--- src/rtl/io_ctrl_pkg.sv ---
// io_ctrl_pkg: register offsets, window base and TX_STAT layout shared by the
// io_ctrl block. The optional cycle counter is enabled with IO_CTRL_CYCLE_EN.
package io_ctrl_pkg;

    // Upper address byte that selects the I/O window 0xFF00-0xFFFF.
    localparam logic [7:0] IO_BASE_HI = 8'hFF;

    // Register offsets within the window (io_addr[7:0]).
    localparam logic [7:0] IO_LED = 8'h00;
    localparam logic [7:0] IO_SW  = 8'h04;
    localparam logic [7:0] IO_BTN = 8'h08;
    localparam logic [7:0] IO_TXD = 8'h0C;
    localparam logic [7:0] IO_TXS = 8'h10;
    localparam logic [7:0] IO_CYC = 8'h14;

    // TX_STAT bit positions.
    localparam int TXS_FULL_BIT  = 0;
    localparam int TXS_EMPTY_BIT = 1;
    localparam int TXS_OVF_BIT   = 2;
    localparam int TXS_CNT_LSB   = 4;
    localparam int TXS_CNT_W     = 9;

    typedef struct packed {
        logic                 full;
        logic                 empty;
        logic                 ovf;
        logic [TXS_CNT_W-1:0] count;
    } tx_stat_t;

    // Places the status fields at their register bit positions.
    function automatic logic [31:0] pack_tx_stat(input tx_stat_t s);
        logic [31:0] w;
        w = '0;
        w[TXS_FULL_BIT]                   = s.full;
        w[TXS_EMPTY_BIT]                  = s.empty;
        w[TXS_OVF_BIT]                    = s.ovf;
        w[TXS_CNT_LSB +: TXS_CNT_W]       = s.count;
        return w;
    endfunction

endpackage

--- src/rtl/io_ctrl_if.sv ---
// io_ctrl_if: the data-memory unit's I/O bus. The CPU side is the master,
// the io_ctrl register block is the slave that returns combinational read data.
interface io_ctrl_if;
    logic [15:0] io_addr;
    logic [31:0] io_dout;
    logic        io_we;
    logic        io_rd;
    logic [31:0] io_din;

    modport master (output io_addr, output io_dout, output io_we, output io_rd,
                    input  io_din);
    modport slave  (input  io_addr, input  io_dout, input  io_we, input  io_rd,
                    output io_din);
endinterface

--- src/rtl/io_tx_fifo.sv ---
// io_tx_fifo: byte circular buffer for the TX port. Pointers wrap naturally;
// a push into a full FIFO only succeeds when a pop happens in the same cycle.
module io_tx_fifo #(
    parameter int DEPTH = 8
) (
    input  logic                     clk,
    input  logic                     rstn,
    input  logic                     push,
    input  logic [7:0]               din,
    input  logic                     pop,
    output logic                     full,
    output logic                     empty,
    output logic [$clog2(DEPTH):0]   count,
    output logic [7:0]               head
);
    localparam int AW = $clog2(DEPTH);

    logic [7:0]  r_mem [DEPTH];
    logic [AW-1:0] r_wptr, r_rptr;
    logic [AW:0] r_count;
    logic        w_do_push, w_do_pop;

    assign full      = (r_count == (AW+1)'(DEPTH));
    assign empty     = (r_count == '0);
    assign count     = r_count;
    assign w_do_pop  = pop && !empty;
    assign w_do_push = push && (!full || w_do_pop);

    // Pointer and occupancy bookkeeping.
    // NOTE: sequential state uses non-blocking assignments so every flop samples pre-edge values.
    always_ff @(posedge clk or negedge rstn) begin
        if (!rstn) begin
            r_wptr  <= '0;
            r_rptr  <= '0;
            r_count <= '0;
        end else begin
            if (w_do_push) r_wptr <= r_wptr + AW'(1);
            if (w_do_pop)  r_rptr <= r_rptr + AW'(1);
            case ({w_do_push, w_do_pop})
                2'b10:   r_count <= r_count + (AW+1)'(1);
                2'b01:   r_count <= r_count - (AW+1)'(1);
                default: r_count <= r_count;
            endcase
        end
    end

    // Byte storage written on an accepted push.
    // NOTE: the storage array has no reset; stale entries are never visible because head is masked while empty.
    always_ff @(posedge clk) begin
        if (w_do_push) r_mem[r_wptr] <= din;
    end

    assign head = empty ? 8'h00 : r_mem[r_rptr];

endmodule

--- src/rtl/io_ctrl.sv ---
// io_ctrl: memory-mapped I/O controller for the 0xFF00-0xFFFF window.
// LED register, synchronized switches, sticky button-edge flag, TX byte FIFO,
// and an optional free-running cycle counter enabled by IO_CTRL_CYCLE_EN.
module io_ctrl
    import io_ctrl_pkg::*;
#(
    parameter int FIFO_DEPTH = 8
) (
    input  logic        clk,
    input  logic        rstn,
    io_ctrl_if.slave    bus,
    output logic [15:0] led,
    input  logic [15:0] sw,
    input  logic        btn,
    output logic [7:0]  tx_data,
    output logic        tx_valid,
    input  logic        tx_ready
);
    localparam int CW = $clog2(FIFO_DEPTH) + 1;

    logic          w_sel, w_wr, w_rd;
    logic [7:0]    w_off;
    logic          w_push, w_pop, w_full, w_empty, w_ovf_set, w_btn_rise;
    logic [CW-1:0] w_count;
    logic [31:0]   w_rdata;
    tx_stat_t      w_stat;

    logic [15:0]   r_led, r_sw_s1, r_sw_s2;
    logic          r_btn_s1, r_btn_s2, r_btn_s3;
    logic          r_btn_flag, r_ovf;

    assign w_sel = (bus.io_addr[15:8] == IO_BASE_HI);
    assign w_wr  = bus.io_we && w_sel;
    assign w_rd  = bus.io_rd && w_sel;
    assign w_off = bus.io_addr[7:0];

    assign w_push     = w_wr && (w_off == IO_TXD);
    assign w_pop      = tx_valid && tx_ready;
    assign w_ovf_set  = w_push && w_full && !w_pop;
    assign w_btn_rise = r_btn_s2 && !r_btn_s3;

    io_tx_fifo #(.DEPTH(FIFO_DEPTH)) u_tx_fifo (
        .clk   (clk),
        .rstn  (rstn),
        .push  (w_push),
        .din   (bus.io_dout[7:0]),
        .pop   (w_pop),
        .full  (w_full),
        .empty (w_empty),
        .count (w_count),
        .head  (tx_data)
    );

    assign tx_valid = !w_empty;
    assign led      = r_led;

    // LED register loads on a decoded store.
    always_ff @(posedge clk or negedge rstn) begin
        if (!rstn)                          r_led <= '0;
        else if (w_wr && w_off == IO_LED)   r_led <= bus.io_dout[15:0];
    end

    // Two-flop switch synchronizer and three-flop button chain (third flop for edge detect).
    always_ff @(posedge clk or negedge rstn) begin
        if (!rstn) begin
            r_sw_s1  <= '0;
            r_sw_s2  <= '0;
            r_btn_s1 <= 1'b0;
            r_btn_s2 <= 1'b0;
            r_btn_s3 <= 1'b0;
        end else begin
            r_sw_s1  <= sw;
            r_sw_s2  <= r_sw_s1;
            r_btn_s1 <= btn;
            r_btn_s2 <= r_btn_s1;
            r_btn_s3 <= r_btn_s2;
        end
    end

    // Sticky flags: a new event in the same cycle as the clearing read keeps the flag set.
    always_ff @(posedge clk or negedge rstn) begin
        if (!rstn) begin
            r_btn_flag <= 1'b0;
            r_ovf      <= 1'b0;
        end else begin
            if (w_btn_rise)                    r_btn_flag <= 1'b1;
            else if (w_rd && w_off == IO_BTN)  r_btn_flag <= 1'b0;
            if (w_ovf_set)                     r_ovf <= 1'b1;
            else if (w_rd && w_off == IO_TXS)  r_ovf <= 1'b0;
        end
    end

`ifdef IO_CTRL_CYCLE_EN
    logic [31:0] r_cycle;

    // Free-running cycle counter, loadable by a store to CYCLE.
    always_ff @(posedge clk or negedge rstn) begin
        if (!rstn)                          r_cycle <= '0;
        else if (w_wr && w_off == IO_CYC)   r_cycle <= bus.io_dout;
        else                                r_cycle <= r_cycle + 32'd1;
    end
`else
    // Upper store-data bits only feed the counter, which is absent in this build.
    logic w_unused;
    assign w_unused = &{1'b0, bus.io_dout[31:16]};
`endif

    assign w_stat.full  = w_full;
    assign w_stat.empty = w_empty;
    assign w_stat.ovf   = r_ovf;
    assign w_stat.count = TXS_CNT_W'(w_count);

    // Combinational read mux; unmapped offsets and addresses outside the window read 0.
    // NOTE: the default is assigned first so no path through the case leaves w_rdata unassigned (no latch).
    always_comb begin
        w_rdata = '0;
        if (w_sel) begin
            case (w_off)
                IO_LED: w_rdata = {16'h0000, r_led};
                IO_SW:  w_rdata = {16'h0000, r_sw_s2};
                IO_BTN: w_rdata = {31'd0, r_btn_flag};
                IO_TXS: w_rdata = pack_tx_stat(w_stat);
`ifdef IO_CTRL_CYCLE_EN
                IO_CYC: w_rdata = r_cycle;
`endif
                default: w_rdata = '0;
            endcase
        end
    end

    assign bus.io_din = w_rdata;

endmodule

--- src/flat_wrapper.sv ---
// flat-port wrapper written by rule: the top's interface ports become plain ports
module io_ctrl_flat import io_ctrl_pkg::*;
#(
    parameter int FIFO_DEPTH = 8
)
  (clk, rstn, led, sw, btn, tx_data, tx_valid, tx_ready, bus_io_addr, bus_io_dout, bus_io_we, bus_io_rd, bus_io_din);
  io_ctrl_if bus_i ();
  input  logic clk;
  input  logic rstn;
  output logic [15:0] led;
  input  logic [15:0] sw;
  input  logic btn;
  output logic [7:0] tx_data;
  output logic tx_valid;
  input  logic tx_ready;
  input wire logic [$bits(bus_i.io_addr)-1:0] bus_io_addr;
  input wire logic [$bits(bus_i.io_dout)-1:0] bus_io_dout;
  input wire logic [$bits(bus_i.io_we)-1:0] bus_io_we;
  input wire logic [$bits(bus_i.io_rd)-1:0] bus_io_rd;
  output wire logic [$bits(bus_i.io_din)-1:0] bus_io_din;
  assign bus_i.io_addr = bus_io_addr;
  assign bus_i.io_dout = bus_io_dout;
  assign bus_i.io_we = bus_io_we;
  assign bus_i.io_rd = bus_io_rd;
  assign bus_io_din = bus_i.io_din;
  io_ctrl #(.FIFO_DEPTH(FIFO_DEPTH)) u_core (.clk(clk), .rstn(rstn), .bus(bus_i), .led(led), .sw(sw), .btn(btn), .tx_data(tx_data), .tx_valid(tx_valid), .tx_ready(tx_ready));
endmodule
--- config.mk ---
export PLATFORM = ihp-sg13g2
export DESIGN_NAME = io_ctrl_flat
export DESIGN_NICKNAME = d
export VERILOG_FILES = /design/src/rtl/io_ctrl_pkg.sv /design/src/rtl/io_ctrl_if.sv /design/src/rtl/io_tx_fifo.sv /design/src/rtl/io_ctrl.sv /design/src/flat_wrapper.sv
export SDC_FILE = /design/constraint.sdc
export NUM_CORES = 1
export LEC_CHECK = 0
export ABC_AREA = 1
export BUFFER_PORTS_ARGS = -buffer_cell sg13g2_buf_2
export CAP_MARGIN = 20
export CORE_MARGIN = 22
export CORE_UTILIZATION = 56
export DETAILED_ROUTE_END_ITERATION = 7
export PLACE_DENSITY_LB_ADDON = 0.08
export SLEW_MARGIN = 30
export SYNTH_ARGS = -nofsm -noshare
export SYNTH_HDL_FRONTEND = slang
export SYNTH_SLANG_ARGS = --single-unit
--- constraint.sdc ---
create_clock -name clk -period 2.4 [get_ports clk]
set_input_delay 0.36 -clock clk [delete_from_list [all_inputs] [get_ports clk]]
set_output_delay 0.36 -clock clk [all_outputs]
set_load 0.1 [all_outputs]
# ---- Word-level counts from Yosys, hierarchy flattened
# Memory sizes are Yosys's and may differ from the RTL's.
# Cells that the tools add are included.
dict set report word_totals {
  register_bits 63
  wordCells 56
  out_inout_bits 57
  n_memories 1
  ram_bits 64
  inputBits 70
}
# name depth width read_ports rd_ports_with_merged_regs write_ports line_no
set mem_list {}
lappend mem_list {u_core.u_tx_fifo.r_mem 8 8 1 0 1 io_tx_fifo.sv:18} ;# logic [7:0] r_mem [DEPTH];
dict set report op_classes {
  addsub 4
  eq_ne 8
  n_reduce_logical 22
  n_mux 10
}
# operator count
set ops {}
lappend ops {{16-bit case mux with 4 select lines} 1}
lappend ops {{8-bit by 4-bit equality test with 1-bit output (second input constant)} 2}
lappend ops {{16-bit 2-to-1 mux} 1}
lappend ops {{1-bit logical AND} 12}
lappend ops {{8-bit by 3-bit equality test with 1-bit output (second input constant)} 1}
lappend ops {{8-bit by 5-bit equality test with 1-bit output (second input constant)} 1}
lappend ops {{8-bit equality test (second input constant)} 1}
lappend ops {{8-bit zero test} 1}
lappend ops {{8-bit 2-to-1 mux} 1}
lappend ops {{4-bit case mux with 2 select lines} 1}
lappend ops {{3-bit by 1-bit adder with 3-bit output (second input constant)} 2}
lappend ops {{1-bit 2-to-1 mux} 6}
lappend ops {{2-bit nonzero test} 3}
lappend ops {{4-bit by 1-bit adder with 4-bit output (second input constant)} 1}
lappend ops {{4-bit equality test (second input constant)} 1}
lappend ops {{1-bit zero test} 4}
lappend ops {{4-bit zero test} 1}
lappend ops {{4-bit by 1-bit subtractor with 4-bit output (second input constant)} 1}
lappend ops {{2-bit by 1-bit equality test with 1-bit output (second input constant)} 1}
lappend ops {{2-bit equality test (second input constant)} 1}
lappend ops {{1-bit logical OR} 1}

# ---- Depth between registers and ports, before layout
# Gate-level depths: netlist of run 1.
dict set report depth {
  word_depth 8
  mapped_depth 13
  ltp_nobuf 13
}

# ---- By module
# Synthesis of run 1 repeated with hierarchy kept, for this count alone.
dict set report hier_totals {
  hier_cells 616
  area_unflattened_um2 10399.5
}
# module n_inst seq_area_each_um2 cells_each area_per_inst_um2
set modules_own_cells {}
lappend modules_own_cells {io_tx_fifo 1 3625.2 398 6482.5}
lappend modules_own_cells {io_ctrl 1 2596.4 218 3917.1}

# ---- Worst setup path after synthesis of run 1
# OpenSTA, ideal clock, no wires.
dict set report synth_timing {
  path_kind {input to output}
  start {input port bus_io_addr[0]}
  end {output port bus_io_din[3]}
  cell_stages 6
  path_slack_ps 388
  t_arrival_ps 1652
  path_buffers 1
  required_ps 2040
  cell_sequence {nor3_1 > inv_1 > nor2_1 > buf_1 > a22oi_1 > nor2_1}
}
dict set report synth_between {
  elab_chain_cells 3
  elab_cells_between_ends 6
  classes_between {eq/ne: 3; mux: 2; reduce/logical: 1}
}
# element line_no
set synth_lines {}
lappend synth_lines {{from (decl)} flat_wrapper.sv:16} ;# input wire logic [$bits(bus_i.io_addr)-1:0] bus_io_addr;
lappend synth_lines {{8-bit by 5-bit equality test with 1-bit output (tied with other cells)} io_ctrl.sv:118} ;# case (w_off)
lappend synth_lines {{16-bit case mux with 4 select lines (*)} io_ctrl.sv:118}
lappend synth_lines {{16-bit 2-to-1 mux (*)} io_ctrl.sv:117} ;# if (w_sel) begin
lappend synth_lines {{to (decl)} flat_wrapper.sv:20} ;# output wire logic [$bits(bus_i.io_din)-1:0] bus_io_din;
# Every way passes the cells marked *; elsewhere a longest branch is shown, timed or not.

# ---- Final worst setup path of run 1
dict set report layout_timing {
  start {register u_core.u_tx_fifo.r_rptr[1]}
  end {output port tx_data[7]}
}
dict set report layout_between {
  elab_chain_cells 2
}
# element line_no
set layout_lines {}
lappend layout_lines {{from (decl)} io_tx_fifo.sv:19} ;# logic [AW-1:0] r_wptr, r_rptr;
lappend layout_lines {{from (signal assigned)} io_tx_fifo.sv:38} ;# if (w_do_pop) r_rptr <= r_rptr + AW'(1);
lappend layout_lines {{memory 8 x 8 bit} -}
lappend layout_lines {{8-bit 2-to-1 mux} io_tx_fifo.sv:53} ;# assign head = empty ? 8'h00 : r_mem[r_rptr];
lappend layout_lines {{to (decl)} flat_wrapper.sv:13} ;# output logic [7:0] tx_data;
# No other way between the ends.

==> results of run 1 <==
state kept, by name, summed over array words and instances (netlist names):
register / flops
u_core.led: 16
u_core.r_btn_flag: 1
u_core.r_btn_s1: 1
u_core.r_btn_s2: 1
u_core.r_btn_s3: 1
u_core.r_ovf: 1
u_core.r_sw_s1: 16
u_core.r_sw_s2: 16
u_core.u_tx_fifo.count: 4
u_core.u_tx_fifo.r_mem: 64
u_core.u_tx_fifo.r_rptr: 3
u_core.u_tx_fifo.r_wptr: 3
routing by layer:
| metal | vias to the layer above | share of wire [%] | global-route usage (%) |
|---|---|---|---|
| Metal5 | - | 0 | 0 |
| Metal1 | 2395 | - | - |
| Metal2 | 2075 | 56 | 23.5 |
| Metal4 | 0 | 2.5 | 0.0862 |
| Metal3 | 86 | 41 | 12.6 |
where the power goes:
part	total (mW)	internal [mW]	switching (mW)
registers	2.98	2.94	0.0331
logic	1.14	0.299	0.842
clock network	1.60	0.989	0.608
cell usage after synthesis:
| cell type | n | area (um^2) |
|---|---|---|
| a21oi_1 | 13 | 118 |
| a21oi_2 | 1 | 14.5 |
| a221oi_1 | 3 | 43.5 |
| a22oi_1 | 25 | 271 |
| and3_1 | 8 | 102 |
| buf_1 | 31 | 225 |
| buf_2 | 3 | 27.2 |
| buf_4 | 8 | 116 |
| buf_8 | 7 | 165 |
| dfrbpq_1 | 127 | 6220 |
| inv_1 | 27 | 147 |
| mux2_1 | 8 | 145 |
| nand2_1 | 98 | 711 |
| nand2_2 | 6 | 65.3 |
| nand2b_1 | 35 | 318 |
| nand3_1 | 38 | 345 |
| nand3b_1 | 1 | 12.7 |
| nand4_1 | 8 | 87.1 |
| nor2_1 | 25 | 181 |
| nor2_2 | 4 | 43.5 |
| nor2b_1 | 5 | 45.4 |
| nor2b_2 | 2 | 25.4 |
| nor3_1 | 2 | 18.1 |
| nor4_1 | 1 | 10.9 |
| o21ai_1 | 75 | 680 |
| tiehi | 1 | 7.26 |
| tielo | 1 | 7.26 |
| xnor2_1 | 7 | 102 |
area by class of cell:
class / count / area (um^2) / share of cell area [%]
Clock buffer: 49 / 856 / 6.84
Clock inverter: 1 / 5.44 / 0.0435
Inverter: 27 / 147 / 1.17
Multi-Input combinational cell: 365 / 3340 / 26.7
Sequential cell: 127 / 6220 / 49.7
Tie cell: 80 / 581 / 4.64
Timing Repair Buffer: 158 / 1370 / 11.0
through the flow:
step                      hold WS [ps]  worst slack [ps]  cell area (um^2)  cells
final                             27.1               320             12500    807
after detailed placement           184               478             11600    751
after global placement             184               511             11600    751
after floorplan                    184               388             10800    648
after global routing             0.166               160             12500    807
after CTS                         12.3               307             12400    801
critical path: stages (launching register included):
cell      delay, ps
dfrbpq_1        200
inv_1            80
nor2_1          280
buf_1           210
a22oi_1         100
nand3_1          60
and3_1          140
buf_2           220
kinds of logic (layout without fill, tap and decap cells):
| family | count (synthesis) | in the layout |
|---|---|---|
| other | 2 | 80 |
| multiplexers | 8 | 8 |
| buffers and inverters | 76 | 235 |
| XOR/XNOR | 7 | 7 |
| AO/OA/AOI/OAI | 117 | 117 |
| AND/OR/NAND/NOR | 233 | 233 |
| flip-flops | 127 | 127 |
worst max path at each step:
stage / to / slack [ps] / depth (start not counted)
after floorplan: bus_io_din[3] / 390 / 6
after global placement: bus_io_din[11] / 510 / 8
after detailed placement: bus_io_din[9] / 480 / 8
after CTS: tx_data[7] / 310 / 7
after global routing: tx_data[5] / 160 / 7
final: tx_data[7] / 320 / 7
==> impl_metrics.ini, run 1 <==
[outcome]
status = finished with violations
failed_checks = max-fanout violations

[synth]
yosysWarnings = 1
synth_comb_area_leader = simple AND/OR/NAND/NOR gates
gate_count_after_technology_mapping = 570
synth.cell_area_um2 = 10300
synthDistinctLibCells = 28
synth_compound_area_share_pct = 11.0
postSynthRegisterBits = 127
synth_xor_xnor_area_share_pct = 0.991
synth.mux.area_fraction_pct = 1.42
proportion_of_synthesized_chip_area_in_sequential_cells_pct = 60.7
post_synth_and_or_nand_nor_area_fraction_pct = 19.2
synth_area_per_cell_um2 = 18.0

[die]
floorplan.io_pins = 127
dieHeight_um = 179
core_region_area_um2 = 17800
tap_count = 0
placement_rows = 35
chipWidth_um = 179
effective_utilization_at_floorplan_pct = 57.5
floorplan.die_area_um2 = 32200

[min_path]
hold_depth = 1
timing.hold.worst_endpoint = u_core.r_sw_s1[4]$_DFF_PN0_
worst_hold_startpoint = sw[4]
holdCritPathClass = in2reg

[timing]
drv_fanout = 1
max-slew-margin-rel_pct = 83.5
slew_violations = 0
period_minus_slack_ps = 2080
finalSetupViolations = 0
timing_worst_slew_pin_value_ps = 413
final.setup.tns_ps = 0
layout_worst_path_cycle_share_pct = 86.7
final_hold_viol_count = 0
finalClockSkew_ps = 10.9
highest_attainable_clock_frequency_mhz = 481
rsz0062_at_grt = false

[detailed_routing]
wl_metal2_um = 11500
detail_route.first_pass.iterations = 4
routed-wl-metal4_um = 500
via_per_inst = 5.65
drt-total-wl_um = 20400
drcViolationCount = 0
wl_per_cell_um = 25.3
detail-route-antenna-nets = 0
wl_metal3_um = 8370
drt-initial-drc-count = 275
route.vias.total = 4556

[grt]
number_of_global_route_vias_before_repair = 4729
grt.total_usage_pct = 8.72
global_route.overflow_total = 0
maximum_number_of_pins_on_one_net_before_global_route_repair = 17
grt_antenna_before_repair = 0
first_pass_grt_wire_length_um = 31400

[critical_path]
crit_arrival_ps = 1720
reg2reg_slack_ps = 860
worstReg2RegEnd = u_core.u_tx_fifo.r_mem[5][5]$_DFFE_PP_
worst_r2r_startpoint = u_core.u_tx_fifo.count[0]$_DFFE_PN0P_
cp-end-kind = output pin
worstSetupStartpointType = flop
required_ps = 2040
reg2reg_depth = 9
worstPathMaxFanout = 7
crit_start = u_core.u_tx_fifo.r_rptr[1]$_DFFE_PN0P_
criticalPathCategory = reg2out

[clocking]
maximum_level_of_the_cts_h_tree = 5
post-cts-setup-buffers = 0
worstSkewPairLatency_ps = 420
cts.sinks = 127
clock_tree.buffer_depth = 3
tritoncts = built
tritoncts.num_buffers = 49
cts-hold-fix-buffers = 0
cts-root-buf = buf_4
cts.clk_slew.worst_paths_ps = 40
post_cts.resized_instances = 0

[final_layout]
post-route-util_pct = 70.2
fraction_of_final_layout_cells_with_drive_strength_greater_than_1_pct = 19.3
fill_cells = 844
antenna-diode-count = 0
layout.cells.most_common = dfrbpq_1
fin_nets = 878
most-common-layout-cells = dfrbpq_1 (127), nand2_1 (98), buf_2 (94), o21ai_1 (75), tiehi (64)
area_growth_pct = 22.1

[power]
power_leakage_nw = 403
power_per_cell_area_nw_per_um2 = 456
totalPowerFinal_mw = 5.72
ir_worst_vdd_mv = 11.2

[placement]
finalWeightedCongestion = 0.525
detailed_placer_s_ending_hpwl_um = 16000
place.port_buffers = 94

[job]
max-cap-violations = 0
Note: power is estimated with default switching activity, not from simulation.
==> run 2: changes to the inputs <==
Settings changed: CORE_UTILIZATION 56 to 35.
==> run 2 against run 1 <==
The run still ends with max-fanout violations unresolved; combinational power about the same; largest cell class unchanged; clock power is 71% higher; clock skew down 8.1 ps; non-clock buffer count shrank 7; via count decreased by 3.9%; first-iteration DRC count decreased by 57%; flip-flop and latch count stayed put.
==> impl_metrics.ini, run 2 (same netlist as run 1, synthesis figures left out) <==
[clocking]
tritoncts = built
cts-root-buf = buf_8
cts.clk_slew.worst_paths_ps = 20
post-cts-setup-buffers = 0
cts-hold-fix-buffers = 0
tritoncts.num_buffers = 49
maximum_level_of_the_cts_h_tree = 5
post_cts.resized_instances = 0
cts.sinks = 127
worstSkewPairLatency_ps = 360
clock_tree.buffer_depth = 3

[detailed_routing]
wl_metal2_um = 11500
drt-initial-drc-count = 118
drt-total-wl_um = 20900
routed-wl-metal4_um = 171
top_layer_used = Metal4
via_per_inst = 5.47
route.vias.total = 4377
detail-route-antenna-nets = 0
wl_metal3_um = 9240
wl_per_cell_um = 26.1
detail_route.first_pass.iterations = 4
drcViolationCount = 0

[final_layout]
antenna-diode-count = 0
fin_nets = 871
final_instance_count_without_filler_cells = 800
design_area_um2 = 13100
area_growth_pct = 27.4
most-common-layout-cells = dfrbpq_1 (127), nand2_1 (98), buf_2 (96), o21ai_1 (75), tiehi (64)
largest-register = u_core.u_tx_fifo.r_mem
layout.cells.most_common = dfrbpq_1
fraction_of_final_layout_cells_with_drive_strength_greater_than_1_pct = 19.8
fill_cells = 1768
max_ffs_per_register = 64

[critical_path]
required_ps = 2040
worstPathMaxFanout = 6
worstSetupStartpointType = flop
crit_arrival_ps = 1640
criticalPathCategory = reg2out
cp-end-kind = output pin

[outcome]
failed_checks = max-fanout violations
status = finished with violations

[power]
power_leakage_nw = 1070
power_per_cell_area_nw_per_um2 = 525
ir_worst_vdd_mv = 49.0

[placement]
finalWeightedCongestion = 0.527
number_of_placed_instances_with_taps_included = 750
detailed_placer_s_ending_hpwl_um = 16300
place.port_buffers = 94
placement.cell_area_um2 = 11600

[timing]
rsz0062_at_grt = false
slew_violations = 0
max-slew-margin-rel_pct = 86.2
layout_worst_path_cycle_share_pct = 83.2
period_minus_slack_ps = 2000
finalSetupViolations = 0
drv_fanout = 1
timing_worst_slew_pin_value_ps = 345
final.setup.tns_ps = 0
highest_attainable_clock_frequency_mhz = 501
finalClockSkew_ps = 2.79
final_hold_viol_count = 0

[grt]
grt.total_usage_pct = 6.14
grt_antenna_before_repair = 0
number_of_global_route_vias_before_repair = 4628
maximum_number_of_pins_on_one_net_before_global_route_repair = 17
global_route.overflow_total = 0
first_pass_grt_wire_length_um = 31600

[min_path]
holdCritPathClass = in2reg

[die]
floorplan.die_area_um2 = 46300
chipWidth_um = 215
core_region_area_um2 = 29100
placement_rows = 45
tap_count = 0
dieHeight_um = 215
floorplan.io_pins = 127
effective_utilization_at_floorplan_pct = 35.3

[job]
max-cap-violations = 0
[run 2: changes by cell type in the layout (fill, tap and decap cells not counted), sizes merged]
cell         before  now
dlygate4sd3       6    0
buf             201  200
[run 2: critical path, cell delays in order (launching register included)]
cell	delay, ps
dfrbpq_1	190
inv_1	100
nor2_1	250
buf_1	210
a22oi_1	100
nand3_1	60
and3_1	140
buf_2	230
[run 2: worst paths after layout]
| check | startpoint | end | slack [ps] | depth (start not counted) |
|---|---|---|---|---|
| worst max-delay path | u_core.u_tx_fifo.r_rptr[1]$_DFFE_PN0P_ | tx_data[2] | 400 | 7 |
| worst min-delay path | sw[6] | u_core.r_sw_s1[6]$_DFF_PN0_ | 80 | 1 |
| worst max register to register | u_core.u_tx_fifo.count[0]$_DFFE_PN0P_ | u_core.u_tx_fifo.r_mem[2][0]$_DFFE_PP_ | 920 | 9 |
| worst min register to register | u_core.r_sw_s1[7]$_DFF_PN0_ | u_core.r_sw_s2[7]$_DFF_PN0_ | 190 | 0 |
| max in group asynchronous | rstn | u_core.r_sw_s1[4]$_DFF_PN0_ | 1580 | 4 |
| min in group asynchronous | rstn | u_core.r_sw_s1[3]$_DFF_PN0_ | 220 | 1 |
[run 2: where the power goes]
part	total, mW	internal [mW]	switching [mW]
Clock	2.74	1.97	0.768
Combinational	1.13	0.292	0.834
Sequential	2.99	2.95	0.0414
Total	6.86	5.22	1.64
[run 2: routing by layer]
| metal | GRT usage [%] | vias to the layer above |
|---|---|---|
| Metal1 | - | 2386 |
| Metal2 | 15.2 | 1956 |
| Metal3 | 9.99 | 35 |
| Metal4 | 0 | 0 |
| Metal5 | 0 | - |
[run 2: layout make-up]
class | count | area (um^2) | area share (%)
clock buffers | 49 | 1500 | 11.5
clock inverters | 1 | 5.44 | 0.0416
inverters | 27 | 147 | 1.12
multi-input cells | 365 | 3340 | 25.6
flip-flops and latches | 127 | 6220 | 47.6
tie cells | 80 | 581 | 4.44
repair buffers | 151 | 1270 | 9.72
[run 2: stage by stage]
step	util, %	setup slack, ps	total power, mW	hold slack (ps)
2_1_floorplan	-	388	3.84	184
3_3_place_gp	39.8	466	4.15	184
3_5_place_dp	39.8	450	4.15	184
4_1_cts	45.0	346	6.92	61.1
5_1_grt	45.0	228	7.14	52.8
6_report	45.0	404	6.86	82.2
